--- config.mk ---
export PLATFORM = asap7
export DESIGN_NAME = uart_tx_cfg
export DESIGN_NICKNAME = d
export VERILOG_FILES = /design/src/rtl/uart_pkg.sv /design/src/rtl/uart_baud_gen.sv /design/src/rtl/uart_tx_cfg.sv
export SDC_FILE = /design/constraint.sdc
export NUM_CORES = 1
export LEC_CHECK = 0
export ABC_CLOCK_PERIOD_IN_PS = 495
export BUFFER_PORTS_ARGS = -buffer_cell BUFx4_ASAP7_75t_R
export CORE_UTILIZATION = 40
export CORNER = BC
export CTS_CLUSTER_DIAMETER = 30
export DETAILED_ROUTE_END_ITERATION = 8
export SLEW_MARGIN = 20
export SYNTH_ARGS = -nofsm -noshare
export SYNTH_HDL_FRONTEND = slang
export SYNTH_HIERARCHICAL = 1
export SYNTH_MINIMUM_KEEP_SIZE = 0
export SYNTH_SLANG_ARGS = --single-unit
--- constraint.sdc ---
# times in ps, capacitances in fF
create_clock -name clk -period 495 [get_ports clk]
set_input_delay 99 -clock clk [delete_from_list [all_inputs] [get_ports clk]]
set_output_delay 99 -clock clk [all_outputs]
set_load 10 [all_outputs]
--- src/rtl/uart_pkg.sv ---
// Shared definitions for the configurable UART transmitter.
//   - state_t and its state constants (IDLE .. STOP2), kept as plain
//     3-bit localparams so the encoding matches the legacy transmitter
//   - parity selection constants PAR_EVEN / PAR_ODD
//   - MAX_FRAME_BITS: longest possible frame in serial bits
package uart_pkg;

    typedef logic [2:0] state_t;

    localparam state_t IDLE   = 3'd0;
    localparam state_t START  = 3'd1;
    localparam state_t DATA   = 3'd2;
    localparam state_t PARITY = 3'd3;
    localparam state_t STOP1  = 3'd4;
    localparam state_t STOP2  = 3'd5;

    localparam logic PAR_EVEN = 1'b0;
    localparam logic PAR_ODD  = 1'b1;

    localparam int MAX_DATA_W     = 9;
    // start + data + parity + two stop bits
    localparam int MAX_FRAME_BITS = 1 + MAX_DATA_W + 1 + 2;

endpackage

--- src/rtl/uart_baud_gen.sv ---
// Baud-rate bit timer.
//   clk, rst      : clock, synchronous active-high reset
//   restart       : hold the counter at 0 (asserted while the parent is idle)
//   div           : clocks per serial bit; 0 behaves as 1
//   bit_end       : high on the last clock of every serial bit
//   bit_end_next  : value bit_end will take after the next edge, so the
//                   parent can register outputs that must line up with it
module uart_baud_gen #(
    parameter int DIV_W = 16
) (
    input  logic             clk,
    input  logic             rst,
    input  logic             restart,
    input  logic [DIV_W-1:0] div,
    output logic             bit_end,
    output logic             bit_end_next
);

    logic [DIV_W-1:0] cnt;
    logic [DIV_W-1:0] cnt_next;
    logic [DIV_W-1:0] last;

    always_comb begin
        last = (div == '0) ? '0 : div - DIV_W'(1);
        // Wrapping at the end of every bit restarts the count for the next
        // bit or state without the parent having to request it.
        if (restart || cnt >= last) begin
            cnt_next = '0;
        end else begin
            cnt_next = cnt + DIV_W'(1);
        end
        bit_end_next = (cnt_next == last);
    end

    always_ff @(posedge clk) begin
        if (rst) begin
            cnt     <= '0;
            bit_end <= 1'b0;
        end else begin
            cnt     <= cnt_next;
            bit_end <= bit_end_next;
        end
    end

endmodule

--- src/rtl/uart_tx_cfg.sv ---
// Configurable UART transmitter (5..9 data bits, runtime baud divisor,
// optional parity, 1 or 2 stop bits) with a valid/ready input handshake.
//   clk, rst    : clock, synchronous active-high reset
//   baud_div    : clocks per serial bit (0 treated as 1)
//   par_en      : insert a parity bit after the data bits
//   par_odd     : 0 = even parity, 1 = odd parity
//   stop2       : 1 = two stop bits
//   in_data     : word to transmit, taken when in_valid && in_ready
//   in_valid    : source has a word
//   in_ready    : transmitter is idle and can accept a word
//   tx_out      : serial line, idle high (registered)
//   busy        : frame in progress (registered)
//   frame_done  : one-cycle pulse on the last clock of the frame (registered)
module uart_tx_cfg
    import uart_pkg::*;
#(
    parameter int DATA_W = 8,   // legal range 5..9
    parameter int DIV_W  = 16
) (
    input  logic              clk,
    input  logic              rst,
    input  logic [DIV_W-1:0]  baud_div,
    input  logic              par_en,
    input  logic              par_odd,
    input  logic              stop2,
    input  logic [DATA_W-1:0] in_data,
    input  logic              in_valid,
    output logic              in_ready,
    output logic              tx_out,
    output logic              busy,
    output logic              frame_done
);

    localparam int               IDX_W    = $clog2(DATA_W);
    localparam logic [IDX_W-1:0] LAST_IDX = IDX_W'(DATA_W - 1);

    state_t            state;
    state_t            state_nxt;
    logic [DATA_W-1:0] shift_reg;
    logic [DATA_W-1:0] shift_nxt;
    logic [IDX_W-1:0]  bit_idx;
    logic [IDX_W-1:0]  idx_nxt;
    logic [DIV_W-1:0]  div_q;
    logic [DIV_W-1:0]  div_sel;
    logic              par_en_q;
    logic              stop2_q;
    logic              par_bit_q;
    logic              accept;
    logic              bit_end;
    logic              bit_end_next;
    logic              tx_nxt;
    logic              done_nxt;

    assign in_ready = (state == IDLE);
    assign accept   = in_valid && in_ready;

    // While idle the timer sees the live divisor, so the first bit after an
    // accept is timed with the same value that is being latched.
    assign div_sel = in_ready ? baud_div : div_q;

    uart_baud_gen #(
        .DIV_W(DIV_W)
    ) u_baud_gen (
        .clk          (clk),
        .rst          (rst),
        .restart      (in_ready),
        .div          (div_sel),
        .bit_end      (bit_end),
        .bit_end_next (bit_end_next)
    );

    // Next-state, shift register and bit index.
    always_comb begin
        // NOTE: every variable gets a default first so no path leaves it
        // unassigned, which would otherwise infer a latch.
        state_nxt = state;
        shift_nxt = shift_reg;
        idx_nxt   = bit_idx;
        case (state)
            IDLE: begin
                if (in_valid) begin
                    state_nxt = START;
                    shift_nxt = in_data;
                    idx_nxt   = '0;
                end
            end
            START: begin
                if (bit_end) begin
                    state_nxt = DATA;
                end
            end
            DATA: begin
                if (bit_end) begin
                    shift_nxt = shift_reg >> 1;
                    if (bit_idx == LAST_IDX) begin
                        idx_nxt   = '0;
                        state_nxt = par_en_q ? PARITY : STOP1;
                    end else begin
                        idx_nxt = bit_idx + IDX_W'(1);
                    end
                end
            end
            PARITY: begin
                if (bit_end) begin
                    state_nxt = STOP1;
                end
            end
            STOP1: begin
                if (bit_end) begin
                    state_nxt = stop2_q ? STOP2 : IDLE;
                end
            end
            STOP2: begin
                if (bit_end) begin
                    state_nxt = IDLE;
                end
            end
            default: begin
                state_nxt = IDLE;
            end
        endcase
    end

    // Outputs are decoded from the next state and registered, so they change
    // on the same edge as the state itself and carry no input-to-output path.
    always_comb begin
        case (state_nxt)
            START:   tx_nxt = 1'b0;
            DATA:    tx_nxt = shift_nxt[0];
            PARITY:  tx_nxt = par_bit_q;
            default: tx_nxt = 1'b1;
        endcase
        done_nxt = bit_end_next &&
                   ((state_nxt == STOP2) || (state_nxt == STOP1 && !stop2_q));
    end

    always_ff @(posedge clk) begin
        // NOTE: sequential state uses non-blocking assignments so every
        // register samples the pre-edge values regardless of statement order.
        if (rst) begin
            state      <= IDLE;
            shift_reg  <= '0;
            bit_idx    <= '0;
            div_q      <= '0;
            par_en_q   <= 1'b0;
            stop2_q    <= 1'b0;
            par_bit_q  <= 1'b0;
            tx_out     <= 1'b1;
            busy       <= 1'b0;
            frame_done <= 1'b0;
        end else begin
            state      <= state_nxt;
            shift_reg  <= shift_nxt;
            bit_idx    <= idx_nxt;
            tx_out     <= tx_nxt;
            busy       <= (state_nxt != IDLE);
            frame_done <= done_nxt;
            if (accept) begin
                div_q     <= baud_div;
                par_en_q  <= par_en;
                stop2_q   <= stop2;
                // Parity is fixed at accept time because the shift register
                // is consumed while the data bits go out.
                par_bit_q <= (^in_data) ^ (par_odd == PAR_ODD);
            end
        end
    end

endmodule

==> metrics.txt, run 1 <==
# TYPE chip_impl_metric gauge
chip_impl_metric{name="mappedNetlistNets",unit=""} 611
chip_impl_metric{name="ff2ff_path_depth",unit=""} 18
chip_impl_metric{name="hold-path-cell-count",unit=""} 2
chip_impl_metric{name="layout-area-overhead-vs-synth",unit="%"} 7.50
chip_impl_info{name="crit_path_capture_type",value="flip-flop"} 1
chip_impl_metric{name="tightest_slew",unit="ps"} 148
chip_impl_metric{name="post_cts.repair.setup_buffers",unit=""} 0
chip_impl_info{name="cp-start-kind",value="flip-flop"} 1
chip_impl_metric{name="worst_path_required",unit="ps"} 536
chip_impl_metric{name="crit_path_max_incr_delay",unit="ps"} 42
chip_impl_metric{name="ant_nets",unit=""} 0
chip_impl_metric{name="1st_pass_router_iterations",unit=""} 3
chip_impl_metric{name="ffs_w_async_s_r_synth",unit="%"} 0
chip_impl_info{name="worst_path_max_delay_cell",value="DFFHQNx1_ASAP7_75t_R"} 1
chip_impl_metric{name="worst_hold_slack",unit="ps"} 50.4
chip_impl_metric{name="yosysWarningCount",unit=""} 33
chip_impl_info{name="grt_setup_unrepaired",value="no"} 1
chip_impl_metric{name="worstPathBufferInverterCount",unit=""} 2
chip_impl_metric{name="cts-resized-gates",unit=""} 0
chip_impl_metric{name="placement_rows",unit=""} 48
chip_impl_metric{name="synthesis.instances",unit=""} 581
chip_impl_info{name="synth-main-ff-cell",value="DFFHQNx1_ASAP7_75t_R"} 1
chip_impl_metric{name="timing.final.setup_violations",unit=""} 0
chip_impl_metric{name="worstSkewPairLatency",unit="ps"} 46
chip_impl_metric{name="die_width",unit="um"} 15.2
chip_impl_metric{name="pin_count_of_the_biggest_net_entering_global_routing",unit=""} 33
chip_impl_info{name="clock_tree_from_tritoncts",value="done"} 1
chip_impl_metric{name="finalWirelength",unit="mm"} 1.45
chip_impl_metric{name="routed-via-count",unit=""} 5281
chip_impl_metric{name="final_total_negative_setup_slack",unit="ps"} 0
chip_impl_metric{name="mappedNetlistArea",unit="um2"} 70.0
chip_impl_metric{name="design.final.nets",unit=""} 628
chip_impl_metric{name="die_area",unit="um2"} 232
chip_impl_metric{name="synth_seq_area_share",unit="%"} 22.1
chip_impl_metric{name="crit_path_max_fanout",unit=""} 25
chip_impl_info{name="netlist.top_cell.by_area",value="DFFHQNx1_ASAP7_75t_R"} 1
chip_impl_info{name="path_delay_family",value="simple AND/OR/NAND/NOR gates"} 1
chip_impl_metric{name="power-per-cell-area",unit="nW/um2"} 6380
chip_impl_info{name="run_status",value="completed"} 1
chip_impl_metric{name="timing.slew.headroom",unit="%"} 53.8
chip_impl_info{name="timing.critical_path.cells",value="AND2x2 -> NAND2x1 -> BUFx6f -> BUFx3 -> NAND2x1 -> OA21x2 -> NOR2x1 -> AND3x1 -> AND2x2 -> OA33x2 -> OA21x2 -> AOI211x1 -> OA21x2 -> OA33x2 -> AND5x2 -> AND5x2 -> AND2x2 -> OA211x2"} 1
chip_impl_metric{name="leakage_power",unit="nW"} 48.3
chip_impl_metric{name="grt_pass1_vias",unit=""} 4804
chip_impl_info{name="synth.top_cells.by_area",value="DFFHQNx1_ASAP7_75t_R 22%, NAND2x1_ASAP7_75t_R 7.0%, OA21x2_ASAP7_75t_R 5.8%"} 1
chip_impl_metric{name="viasPerCell",unit=""} 7.60
chip_impl_metric{name="drc",unit=""} 0
chip_impl_metric{name="routabilityCongestion",unit=""} 0.619
chip_impl_metric{name="dpl.cell_count",unit=""} 687
chip_impl_metric{name="worstPathArrival",unit="ps"} 520
chip_impl_metric{name="worstSetupPathDepth",unit=""} 18
chip_impl_metric{name="clock-skew-final",unit="ps"} 3.36
chip_impl_metric{name="compound_gate_fraction_of_synth_area",unit="%"} 30.2
chip_impl_metric{name="dpl.hpwl",unit="mm"} 1.16
chip_impl_metric{name="post-layout-total-power",unit="W"} 0.000480
chip_impl_metric{name="reg_clk_slew_reported_paths",unit="ps"} 24
chip_impl_metric{name="timing.final.crit_share",unit="%"} 96.8
chip_impl_metric{name="finalHoldViolCount",unit=""} 0
chip_impl_metric{name="synth_area_per_cell",unit="um2"} 0.120
chip_impl_metric{name="max-cap-violations",unit=""} 0
chip_impl_metric{name="largest_vdd_supply_drop",unit="mV"} 2.09
chip_impl_metric{name="clock_sink_total",unit=""} 53
chip_impl_metric{name="post_synth_xor_area_fraction",unit="%"} 7.81
chip_impl_metric{name="yosys_reg_bits",unit=""} 53
chip_impl_metric{name="drt-wirelength-per-cell",unit="um"} 2.09
chip_impl_info{name="yosys-top-cells-count",value="56 x INVx1_ASAP7_75t_R, 56 x NAND2x1_ASAP7_75t_R, 53 x DFFHQNx1_ASAP7_75t_R"} 1
chip_impl_metric{name="yosys.cell_types.count",unit=""} 50
chip_impl_metric{name="core_area",unit="um2"} 171
chip_impl_metric{name="insertedDiodeCount",unit=""} 0
chip_impl_metric{name="grt_remaining_overflow",unit=""} 0
chip_impl_metric{name="synth-adder-area-share",unit="%"} 0.188
chip_impl_metric{name="numCtsBuffers",unit=""} 5
chip_impl_metric{name="netlist.area_leader.share",unit="%"} 22.1
chip_impl_metric{name="grt.total_usage",unit="%"} 7.75
chip_impl_metric{name="initial_utilization",unit="%"} 41.0
chip_impl_metric{name="cts-htree-levels",unit=""} 2
chip_impl_metric{name="final_layout_size_suffix_gt1_share",unit="%"} 40.9
chip_impl_metric{name="final.min_clock_period",unit="ps"} 479
chip_impl_metric{name="drt_iter0_markers",unit=""} 124
chip_impl_metric{name="synth-simple-area-share",unit="%"} 30.6
chip_impl_metric{name="ioPinCount",unit=""} 34
chip_impl_metric{name="finalNonFillerCells",unit=""} 695
chip_impl_metric{name="hold_buffers",unit=""} 0
chip_impl_info{name="criticalPathCategory",value="reg2reg"} 1
chip_impl_metric{name="chipHeight",unit="um"} 15.2
chip_impl_metric{name="fmaxAchievable",unit="GHz"} 2.09
chip_impl_metric{name="drv_slew",unit=""} 0
chip_impl_metric{name="numPortBuffers",unit=""} 33
chip_impl_info{name="clock_tree.root_cell",value="BUFx4_ASAP7_75t_R"} 1
chip_impl_metric{name="final_core_util",unit="%"} 44.0
chip_impl_metric{name="max-clock-path-buffers",unit=""} 2
chip_impl_metric{name="wire_length_of_the_first_global_routing_pass",unit="mm"} 2.35
chip_impl_info{name="dominant_combinational_cell_family_by_area_after_synthesis",value="simple AND/OR/NAND/NOR gates"} 1
chip_impl_info{name="worstHoldPathType",value="reg2reg"} 1
[where the power goes]
| part | total [W] | leakage, nW | switching, W | internal (W) |
|---|---|---|---|---|
| registers | 0.000178 | 8.61 | 0.00000698 | 0.000171 |
| logic | 0.000186 | 38.7 | 0.0000935 | 0.0000921 |
| clock network | 0.000117 | 1.02 | 0.0000586 | 0.0000582 |
[layer usage]
metal	wire [um]	global-route usage, %
M2	619	19.0
M3	688	15.1
M4	105	1.58
M5	38	2.00
M6	0	0
M7	0	0
[cell usage in the layout, fill, tap and decap left out, drive strengths merged, types with 25 or more instances in the layout]
cell type	instances
INV	56
OA21	40
OR3	29
AO21	27
DFFHQN	53
OA211	31
NAND2	58
BUF	58
XNOR2	25
AND2	35
[stage by stage]
step           setup WS [ps]  instance area [um2]
6_report                15.9                 75.2
3_5_place_dp            14.9                 73.8
5_1_grt                 3.78                 75.2
3_3_place_gp            18.3                 73.8
4_1_cts                 21.4                 75.2
2_1_floorplan           13.2                 70.0
[cells by family after synthesis]
kind of cell	count (synthesis)
AO/OA/AOI/OAI	171
XOR/XNOR	34
adder cells (fa/ha/maj)	1
buffers and inverters	97
flip-flops	53
AND/OR/NAND/NOR	225
[worst register-to-register path, stage by stage (launching register included)]
cell and delay (ps):
DFFHQNx1_ASAP7_75t_R 42, AND2x2_ASAP7_75t_R 22, NAND2x1_ASAP7_75t_R 11, BUFx6f_ASAP7_75t_R 21, BUFx3_ASAP7_75t_R 33, NAND2x1_ASAP7_75t_R 10, OA21x2_ASAP7_75t_R 26, NOR2x1_ASAP7_75t_R 23
AND3x1_ASAP7_75t_R 34, AND2x2_ASAP7_75t_R 36, OA33x2_ASAP7_75t_R 39, OA21x2_ASAP7_75t_R 16, AOI211x1_ASAP7_75t_R 16, OA21x2_ASAP7_75t_R 28, OA33x2_ASAP7_75t_R 24, AND5x2_ASAP7_75t_R 30
AND5x2_ASAP7_75t_R 30, AND2x2_ASAP7_75t_R 15, OA211x2_ASAP7_75t_R 19
[worst paths after layout]
check,from,to,slack (ps)
max,state[0],frame_done,16
min reg2reg,shift_reg[0],shift_reg[0],50
min,shift_reg[0],shift_reg[0],50
max reg2reg,state[0],frame_done,16
[area by class of cell]
class / count / area, um2
Multi-Input combinational cell: 431 / 48.1
Sequential cell: 53 / 15.5
Clock inverter: 1 / 0.321
Clock buffer: 7 / 1.06
Inverter: 56 / 2.45
Fill cell: 899 / 95.5
Timing Repair Buffer: 51 / 5.00
Tap cell: 96 / 2.80
(Power assumes the default switching activity.)
==> run 2: changes to the inputs <==
- ABC_AREA: default -> 1
- MAX_ROUTING_LAYER: default -> M5
==> run 2 against run 1 <==
Effect of this change: final cell count increased by 0.14%; clock skew decreased by 0.26 ps; clock-buffer cell count decreased by 1; area after synthesis decreased by 6.9%; hold slack got worse by 3.6 ps; non-clock buffer count increased by 10; clock power about the same; routed wire length decreased by 26%; via count decreased by 20%; core utilization increased by 2.5 points; worst setup slack improved by 5.7 ps.
==> metrics.txt, run 2 <==
# TYPE chip_impl_metric gauge
chip_impl_metric{name="drt_iter0_markers",unit=""} 72
chip_impl_metric{name="routed-via-count",unit=""} 4220
chip_impl_info{name="timing.hold.worst.start",value="par_bit_q"} 1
chip_impl_metric{name="crit_path_max_fanout",unit=""} 19
chip_impl_info{name="cp-start-kind",value="flip-flop"} 1
chip_impl_info{name="run_status",value="completed"} 1
chip_impl_metric{name="synth_seq_area_share",unit="%"} 23.7
chip_impl_metric{name="r2r_setup_slack",unit="ps"} 22
chip_impl_metric{name="worstSetupPathDepth",unit=""} 27
chip_impl_metric{name="1st_pass_router_iterations",unit=""} 4
chip_impl_metric{name="worst_hold_slack",unit="ps"} 46.8
chip_impl_metric{name="dpl.cell_count",unit=""} 678
chip_impl_metric{name="multi_input_area",unit="um2"} 44.1
chip_impl_info{name="yosys-top-cells-count",value="87 x NAND2x1_ASAP7_75t_R, 81 x INVx1_ASAP7_75t_R, 66 x NOR2x1_ASAP7_75t_R"} 1
chip_impl_metric{name="drt-wirelength-per-cell",unit="um"} 1.55
chip_impl_metric{name="yosysWarningCount",unit=""} 33
chip_impl_metric{name="viasPerCell",unit=""} 6.06
chip_impl_metric{name="mappedNetlistNets",unit=""} 584
chip_impl_metric{name="crit_path_max_incr_delay",unit="ps"} 49
chip_impl_info{name="synthMostInstantiatedCell",value="NAND2x1_ASAP7_75t_R"} 1
chip_impl_info{name="worstHoldPathType",value="reg2reg"} 1
chip_impl_info{name="clock_tree.root_cell",value="BUFx4_ASAP7_75t_R"} 1
chip_impl_metric{name="timing.slew.headroom",unit="%"} 65.6
chip_impl_info{name="cp_common_cell",value="NAND2x2_ASAP7_75t_R"} 1
chip_impl_info{name="path_delay_family",value="simple AND/OR/NAND/NOR gates"} 1
chip_impl_metric{name="ant_nets",unit=""} 0
chip_impl_metric{name="ffs_w_async_s_r_synth",unit="%"} 0
chip_impl_info{name="crit_path_capture_type",value="flip-flop"} 1
chip_impl_metric{name="numCtsBuffers",unit=""} 5
chip_impl_metric{name="final_layout_size_suffix_gt1_share",unit="%"} 30.5
chip_impl_metric{name="dpl.hpwl",unit="um"} 879
chip_impl_metric{name="reg_clk_slew_reported_paths",unit="ps"} 24
chip_impl_metric{name="drv_slew",unit=""} 0
chip_impl_metric{name="worstPathArrival",unit="ps"} 514
chip_impl_metric{name="yosys_reg_bits",unit=""} 53
chip_impl_metric{name="worst_path_required",unit="ps"} 535
chip_impl_metric{name="worstPathBufferInverterCount",unit=""} 4
chip_impl_metric{name="hold_buffers",unit=""} 0
chip_impl_metric{name="timing.final.crit_share",unit="%"} 95.6
chip_impl_metric{name="seqCellArea",unit="um2"} 15.5
chip_impl_metric{name="grt_remaining_overflow",unit=""} 0
chip_impl_metric{name="pin_count_of_the_biggest_net_entering_global_routing",unit=""} 37
chip_impl_metric{name="tightest_slew",unit="ps"} 110
chip_impl_info{name="timing.rr.start",value="state[0]"} 1
chip_impl_metric{name="layout-area-overhead-vs-synth",unit="%"} 12.5
chip_impl_metric{name="drc",unit=""} 0
chip_impl_metric{name="largest_vdd_supply_drop",unit="mV"} 1.80
chip_impl_metric{name="fmaxAchievable",unit="GHz"} 2.11
chip_impl_info{name="critPathLaunch",value="state[0]"} 1
chip_impl_metric{name="netlist.area_leader.share",unit="%"} 23.7
chip_impl_info{name="synth-main-ff-cell",value="DFFHQNx1_ASAP7_75t_R"} 1
chip_impl_metric{name="grt_pass1_vias",unit=""} 4098
chip_impl_metric{name="max-cap-violations",unit=""} 0
chip_impl_metric{name="max-clock-path-buffers",unit=""} 2
chip_impl_metric{name="power.combinational.fraction",unit="%"} 36.6
chip_impl_metric{name="routabilityCongestion",unit=""} 0.599
chip_impl_metric{name="die_area",unit="um2"} 218
chip_impl_metric{name="core_area",unit="um2"} 158
chip_impl_info{name="layout.cells.most_common_list",value="86 x NAND2x1_ASAP7_75t_R, 81 x INVx1_ASAP7_75t_R, 65 x NOR2x1_ASAP7_75t_R, 52 x DFFHQNx1_ASAP7_75t_R"} 1
chip_impl_metric{name="cts-htree-levels",unit=""} 2
chip_impl_metric{name="numPortBuffers",unit=""} 33
chip_impl_metric{name="final.min_clock_period",unit="ps"} 473
chip_impl_metric{name="finalWirelength",unit="mm"} 1.08
chip_impl_info{name="netlist.top_cell.by_area",value="DFFHQNx1_ASAP7_75t_R"} 1
chip_impl_info{name="clock_tree_from_tritoncts",value="done"} 1
chip_impl_metric{name="wire_length_of_the_first_global_routing_pass",unit="mm"} 1.84
chip_impl_metric{name="power_switching_share",unit="%"} 35.2
chip_impl_metric{name="pwr-share-clk",unit="%"} 25.4
chip_impl_metric{name="timing.final.setup_violations",unit=""} 0
chip_impl_info{name="grt_setup_unrepaired",value="no"} 1
chip_impl_metric{name="placement_rows",unit=""} 46
chip_impl_metric{name="finalHoldViolCount",unit=""} 0
chip_impl_metric{name="final.fill_count",unit=""} 808
chip_impl_metric{name="finalNonFillerCells",unit=""} 696
chip_impl_metric{name="final_core_util",unit="%"} 46.5
chip_impl_metric{name="clock-skew-final",unit="ps"} 3.10
chip_impl_metric{name="power-per-cell-area",unit="nW/um2"} 6320
chip_impl_metric{name="chipHeight",unit="um"} 14.8
chip_impl_metric{name="intPower",unit="W"} 0.000300
chip_impl_metric{name="yosys.cell_types.count",unit=""} 33
chip_impl_metric{name="seq_power_share",unit="%"} 38.0
chip_impl_info{name="most_frequent_standard_cell_in_the_layout_excluding_fill_and_tap_cells",value="NAND2x1_ASAP7_75t_R"} 1
chip_impl_metric{name="hold-path-cell-count",unit=""} 2
chip_impl_info{name="worst_path_max_delay_cell",value="DFFHQNx2_ASAP7_75t_R"} 1
chip_impl_metric{name="initial_utilization",unit="%"} 41.4
chip_impl_metric{name="ff2ff_path_depth",unit=""} 27
chip_impl_metric{name="mappedNetlistArea",unit="um2"} 65.2
chip_impl_info{name="criticalPathCategory",value="reg2reg"} 1
chip_impl_metric{name="worstSkewPairLatency",unit="ps"} 46
chip_impl_metric{name="clock_sink_total",unit=""} 53
chip_impl_metric{name="die_width",unit="um"} 14.8
chip_impl_metric{name="leakage_power",unit="nW"} 47.0
chip_impl_metric{name="ioPinCount",unit=""} 34
chip_impl_metric{name="p_sw",unit="W"} 0.000163
chip_impl_metric{name="grt.total_usage",unit="%"} 8.43
chip_impl_metric{name="synth_area_per_cell",unit="um2"} 0.118
chip_impl_metric{name="synthesis.instances",unit=""} 554
chip_impl_metric{name="design.final.nets",unit=""} 633
chip_impl_metric{name="insertedDiodeCount",unit=""} 0
chip_impl_info{name="synth.top_cells.by_area",value="DFFHQNx1_ASAP7_75t_R 24%, NAND2x1_ASAP7_75t_R 12%, XOR2x2_ASAP7_75t_R 9.4%"} 1
-- run 2: worst paths after layout --
path                      to
setup reg to reg  frame_done
hold reg to reg    par_bit_q
setup / recovery  frame_done
hold / removal     par_bit_q
-- run 2: cells by family after synthesis --
kind of cell               after synthesis  synth area share [%]
adders and majority gates                3                 0.604
xor gates and xnor gates                42                  10.3
DFF                                     53                  23.7
buffers and inverters                  105                  9.08
and+or+nand+nor                        230                  35.5
AOI/OAI and AO/OA                      121                  20.8
-- run 2: tightest hold or removal path: stages (launching register included) --
cell	delay [ps]
DFFHQNx1_ASAP7_75t_R	40
AO21x1_ASAP7_75t_R	15
AOI21x1_ASAP7_75t_R	6
-- run 2: cell type report --
type | count | area share [%]
clock inverter | 2 | 0.318
multi-input combinational | 396 | 60.1
tap | 92 | 3.66
inverter | 86 | 5.27
timing repair buffer | 61 | 8.25
sequential | 53 | 21.1
clock buffer | 6 | 1.29
-- run 2: power groups by stage --
| stage | Sequential (W) | Combinational [W] | Clock (W) |
|---|---|---|---|
| detailed placement | 0.000182 | 0.000166 | 0 |
| global placement | 0.000182 | 0.000165 | 0 |
| global route | 0.000177 | 0.000178 | 0.000125 |
| floorplan | 0.000182 | 0.000142 | 0 |
| finish | 0.000176 | 0.000170 | 0.000118 |
| CTS | 0.000176 | 0.000167 | 0.000121 |
-- run 2: per-stage QoR --
step           total power [W]  area, um2  TNS, ps  setup WS [ps]
2_1_floorplan         0.000324       65.3        0          0.727
3_3_place_gp          0.000348       70.9        0           1.60
3_5_place_dp          0.000349       70.9    -5.11          -5.11
4_1_cts               0.000464       72.1        0           4.13
5_1_grt               0.000480       73.3        0           1.10
6_report              0.000463       73.3        0           21.6
-- run 2: what timing repair did --
action                     4_1_cts  5_1_grt
gates resized for setup          0        6
setup endpoints to repair        0        1
setup buffers                    0        9
-- run 2: routing by layer --
layer  part of all wire, %  global-route usage [%]  wire length, um  vias to the layer above
M7                       0                       -                0                        -
M6                       0                       -                0                        0
M5                     2.0                    1.42               22                        0
M4                     4.2                    1.68               45                       23
M3                      47                    12.4              504                       96
M2                      47                    16.0              506                     2253
M1                       -                       -                -                     1848
==> run 3: changes to the inputs <==
- CORE_UTILIZATION: 40 -> 55
- PLACE_DENSITY: default -> 0.78
==> run 3 against run 2 <==
Effect of this change: sequential share of layout area about the same; fmax shrank 0.31%; hold slack got worse by 0.44 ps; via count grew 2.1%; global-route usage up 1.9 points; power shrank 5.5%; sequential power about the same; critical path type unchanged; sequential cell count is the same; combinational power about the same; largest cell class unchanged; clock-buffer cell count is 1 lower; first-iteration DRC count is 18% lower; final cell count fell by 1.1%.
==> metrics.txt, run 3 (same netlist as run 2, synthesis figures left out) <==
# TYPE chip_impl_metric gauge
chip_impl_info{name="run_status",value="completed"} 1
chip_impl_info{name="worst_path_max_delay_cell",value="DFFHQNx2_ASAP7_75t_R"} 1
chip_impl_metric{name="finalHoldViolCount",unit=""} 0
chip_impl_metric{name="final_cell_area",unit="um2"} 73.2
chip_impl_metric{name="wire_length_of_the_first_global_routing_pass",unit="mm"} 1.78
chip_impl_metric{name="multi_input_area",unit="um2"} 44.3
chip_impl_metric{name="final_layout_size_suffix_gt1_share",unit="%"} 31.1
chip_impl_metric{name="seqCellArea",unit="um2"} 15.5
chip_impl_metric{name="drv_slew",unit=""} 0
chip_impl_metric{name="max-clock-path-buffers",unit=""} 2
chip_impl_info{name="most_frequent_standard_cell_in_the_layout_excluding_fill_and_tap_cells",value="NAND2x1_ASAP7_75t_R"} 1
chip_impl_metric{name="reg_clk_slew_reported_paths",unit="ps"} 24
chip_impl_metric{name="wl_m2",unit="um"} 452
chip_impl_metric{name="hold_buffers",unit=""} 0
chip_impl_metric{name="power-per-cell-area",unit="nW/um2"} 5980
chip_impl_metric{name="worst_path_required",unit="ps"} 535
chip_impl_metric{name="pin_count_of_the_biggest_net_entering_global_routing",unit=""} 37
chip_impl_metric{name="worst_hold_slack",unit="ps"} 46.4
chip_impl_metric{name="die_width",unit="um"} 12.9
chip_impl_info{name="worstHoldPathType",value="reg2reg"} 1
chip_impl_metric{name="routabilityCongestion",unit=""} 0.631
chip_impl_metric{name="viasPerCell",unit=""} 6.26
chip_impl_metric{name="grt_remaining_overflow",unit=""} 0
chip_impl_metric{name="core_area",unit="um2"} 117
chip_impl_metric{name="place_area",unit="um2"} 70.8
chip_impl_metric{name="grt.total_usage",unit="%"} 10.3
chip_impl_info{name="grt_setup_unrepaired",value="no"} 1
chip_impl_info{name="criticalPathCategory",value="reg2reg"} 1
chip_impl_metric{name="ant_nets",unit=""} 0
chip_impl_metric{name="die_area",unit="um2"} 166
chip_impl_metric{name="initial_utilization",unit="%"} 55.6
chip_impl_metric{name="layout-area-overhead-vs-synth",unit="%"} 12.3
chip_impl_metric{name="max-cap-violations",unit=""} 0
chip_impl_metric{name="ioPinCount",unit=""} 34
chip_impl_metric{name="worstPathArrival",unit="ps"} 515
chip_impl_metric{name="1st_pass_router_iterations",unit=""} 3
chip_impl_metric{name="crit_path_max_fanout",unit=""} 9
chip_impl_metric{name="drt_iter0_markers",unit=""} 59
chip_impl_metric{name="final_core_util",unit="%"} 62.5
chip_impl_metric{name="final_total_negative_setup_slack",unit="ps"} 0
chip_impl_metric{name="ff2ff_path_depth",unit=""} 27
chip_impl_metric{name="timing.final.setup_violations",unit=""} 0
chip_impl_metric{name="drc",unit=""} 0
chip_impl_metric{name="finalWirelength",unit="mm"} 1.04
chip_impl_metric{name="hold-path-cell-count",unit=""} 1
chip_impl_metric{name="worstSkewPairLatency",unit="ps"} 46
chip_impl_metric{name="insertedDiodeCount",unit=""} 0
chip_impl_info{name="cp-start-kind",value="flip-flop"} 1
chip_impl_metric{name="dpl.hpwl",unit="um"} 826
chip_impl_metric{name="clock_sink_total",unit=""} 53
chip_impl_metric{name="design.final.nets",unit=""} 637
chip_impl_metric{name="postLayoutSetupSlackWorst",unit="ps"} 20.2
chip_impl_metric{name="largest_vdd_supply_drop",unit="mV"} 2.13
chip_impl_metric{name="placement_rows",unit=""} 40
chip_impl_metric{name="grt_pass1_vias",unit=""} 4171
chip_impl_info{name="crit_path_capture_type",value="flip-flop"} 1
chip_impl_metric{name="numCtsBuffers",unit=""} 5
chip_impl_metric{name="timing.slew.headroom",unit="%"} 66.3
chip_impl_metric{name="chipHeight",unit="um"} 12.9
chip_impl_metric{name="numPortBuffers",unit=""} 33
chip_impl_metric{name="leakage_power",unit="nW"} 47.0
chip_impl_metric{name="cts-htree-levels",unit=""} 2
chip_impl_metric{name="fmaxAchievable",unit="GHz"} 2.11
chip_impl_metric{name="final.min_clock_period",unit="ps"} 475
chip_impl_metric{name="routed-via-count",unit=""} 4310
chip_impl_metric{name="final.fill_count",unit=""} 595
chip_impl_metric{name="tightest_slew",unit="ps"} 108
chip_impl_metric{name="crit_path_max_incr_delay",unit="ps"} 49
chip_impl_metric{name="timing.final.crit_share",unit="%"} 95.9
chip_impl_info{name="clock_tree.root_cell",value="BUFx4_ASAP7_75t_R"} 1
chip_impl_metric{name="clock-skew-final",unit="ps"} 3.18
chip_impl_metric{name="m4RoutedLength",unit="um"} 43
chip_impl_metric{name="m3RoutedLength",unit="um"} 520
chip_impl_info{name="layout.cells.most_common_list",value="85 x NAND2x1_ASAP7_75t_R, 81 x INVx1_ASAP7_75t_R, 64 x NOR2x1_ASAP7_75t_R, 52 x DFFHQNx1_ASAP7_75t_R"} 1
chip_impl_info{name="clock_tree_from_tritoncts",value="done"} 1
chip_impl_metric{name="detailedPlace.worstSlack",unit="ps"} -0.858
chip_impl_metric{name="drt-wirelength-per-cell",unit="um"} 1.51
[run 3: cell count changes in the layout (fill, tap and decap cells not counted), sizes merged]
cell / before / now
CKINVDC: 0 / 1
NAND2: 95 / 96
BUF: 67 / 69
[run 3: worst max-delay path, delay by kind of cell, from the launching register on]
kind | cells | cell delay (ps)
AO/OA/AOI/OAI | 4 | 64
XOR/XNOR | 1 | 24
buffers and inverters | 3 | 66
flip-flops | 1 | 49
AND/OR/NAND/NOR | 19 | 257
[run 3: timing repair]
item                       4_1_cts  5_1_grt
setup endpoints to repair        0        1
gates resized for setup          0        5
setup buffers                    0       11
[run 3: final timing paths]
check | from | end | slack (ps)
worst max-delay path | state[0] | frame_done | 20
worst min-delay path | bit_idx[0] | bit_idx[0] | 46
worst max register to register | state[0] | frame_done | 20
worst min register to register | bit_idx[0] | bit_idx[0] | 46
[run 3: per-layer routing]
metal	track usage (%)	vias up	part of all wire, %
M3	16.0	126	50
M2	19.1	2302	43
M4	1.43	26	4.1
M5	1.85	0	2.2
M7	-	-	0
M6	-	0	0
M1	-	1856	-
[run 3: power breakdown]
group	internal, W	total [W]	switching, W
clock	0.0000300	0.0000908	0.0000607
combinational	0.0000751	0.000171	0.0000957
sequential	0.000170	0.000176	0.00000557
[run 3: layout make-up]
class                   instances  area share [%]
clock buffers                   5           0.697
clock inverters                 3           0.717
flip-flops and latches         53            21.1
repair buffers                 64            8.46
well taps                      80            3.19
inverters                      86            5.28
multi-input cells             397            60.5
[run 3: metrics by stage]
stage          power, W  instances
2_1_floorplan  0.000324        554
3_3_place_gp   0.000347        668
3_5_place_dp   0.000349        668
4_1_cts        0.000435        676
5_1_grt        0.000452        688
6_report       0.000438        688
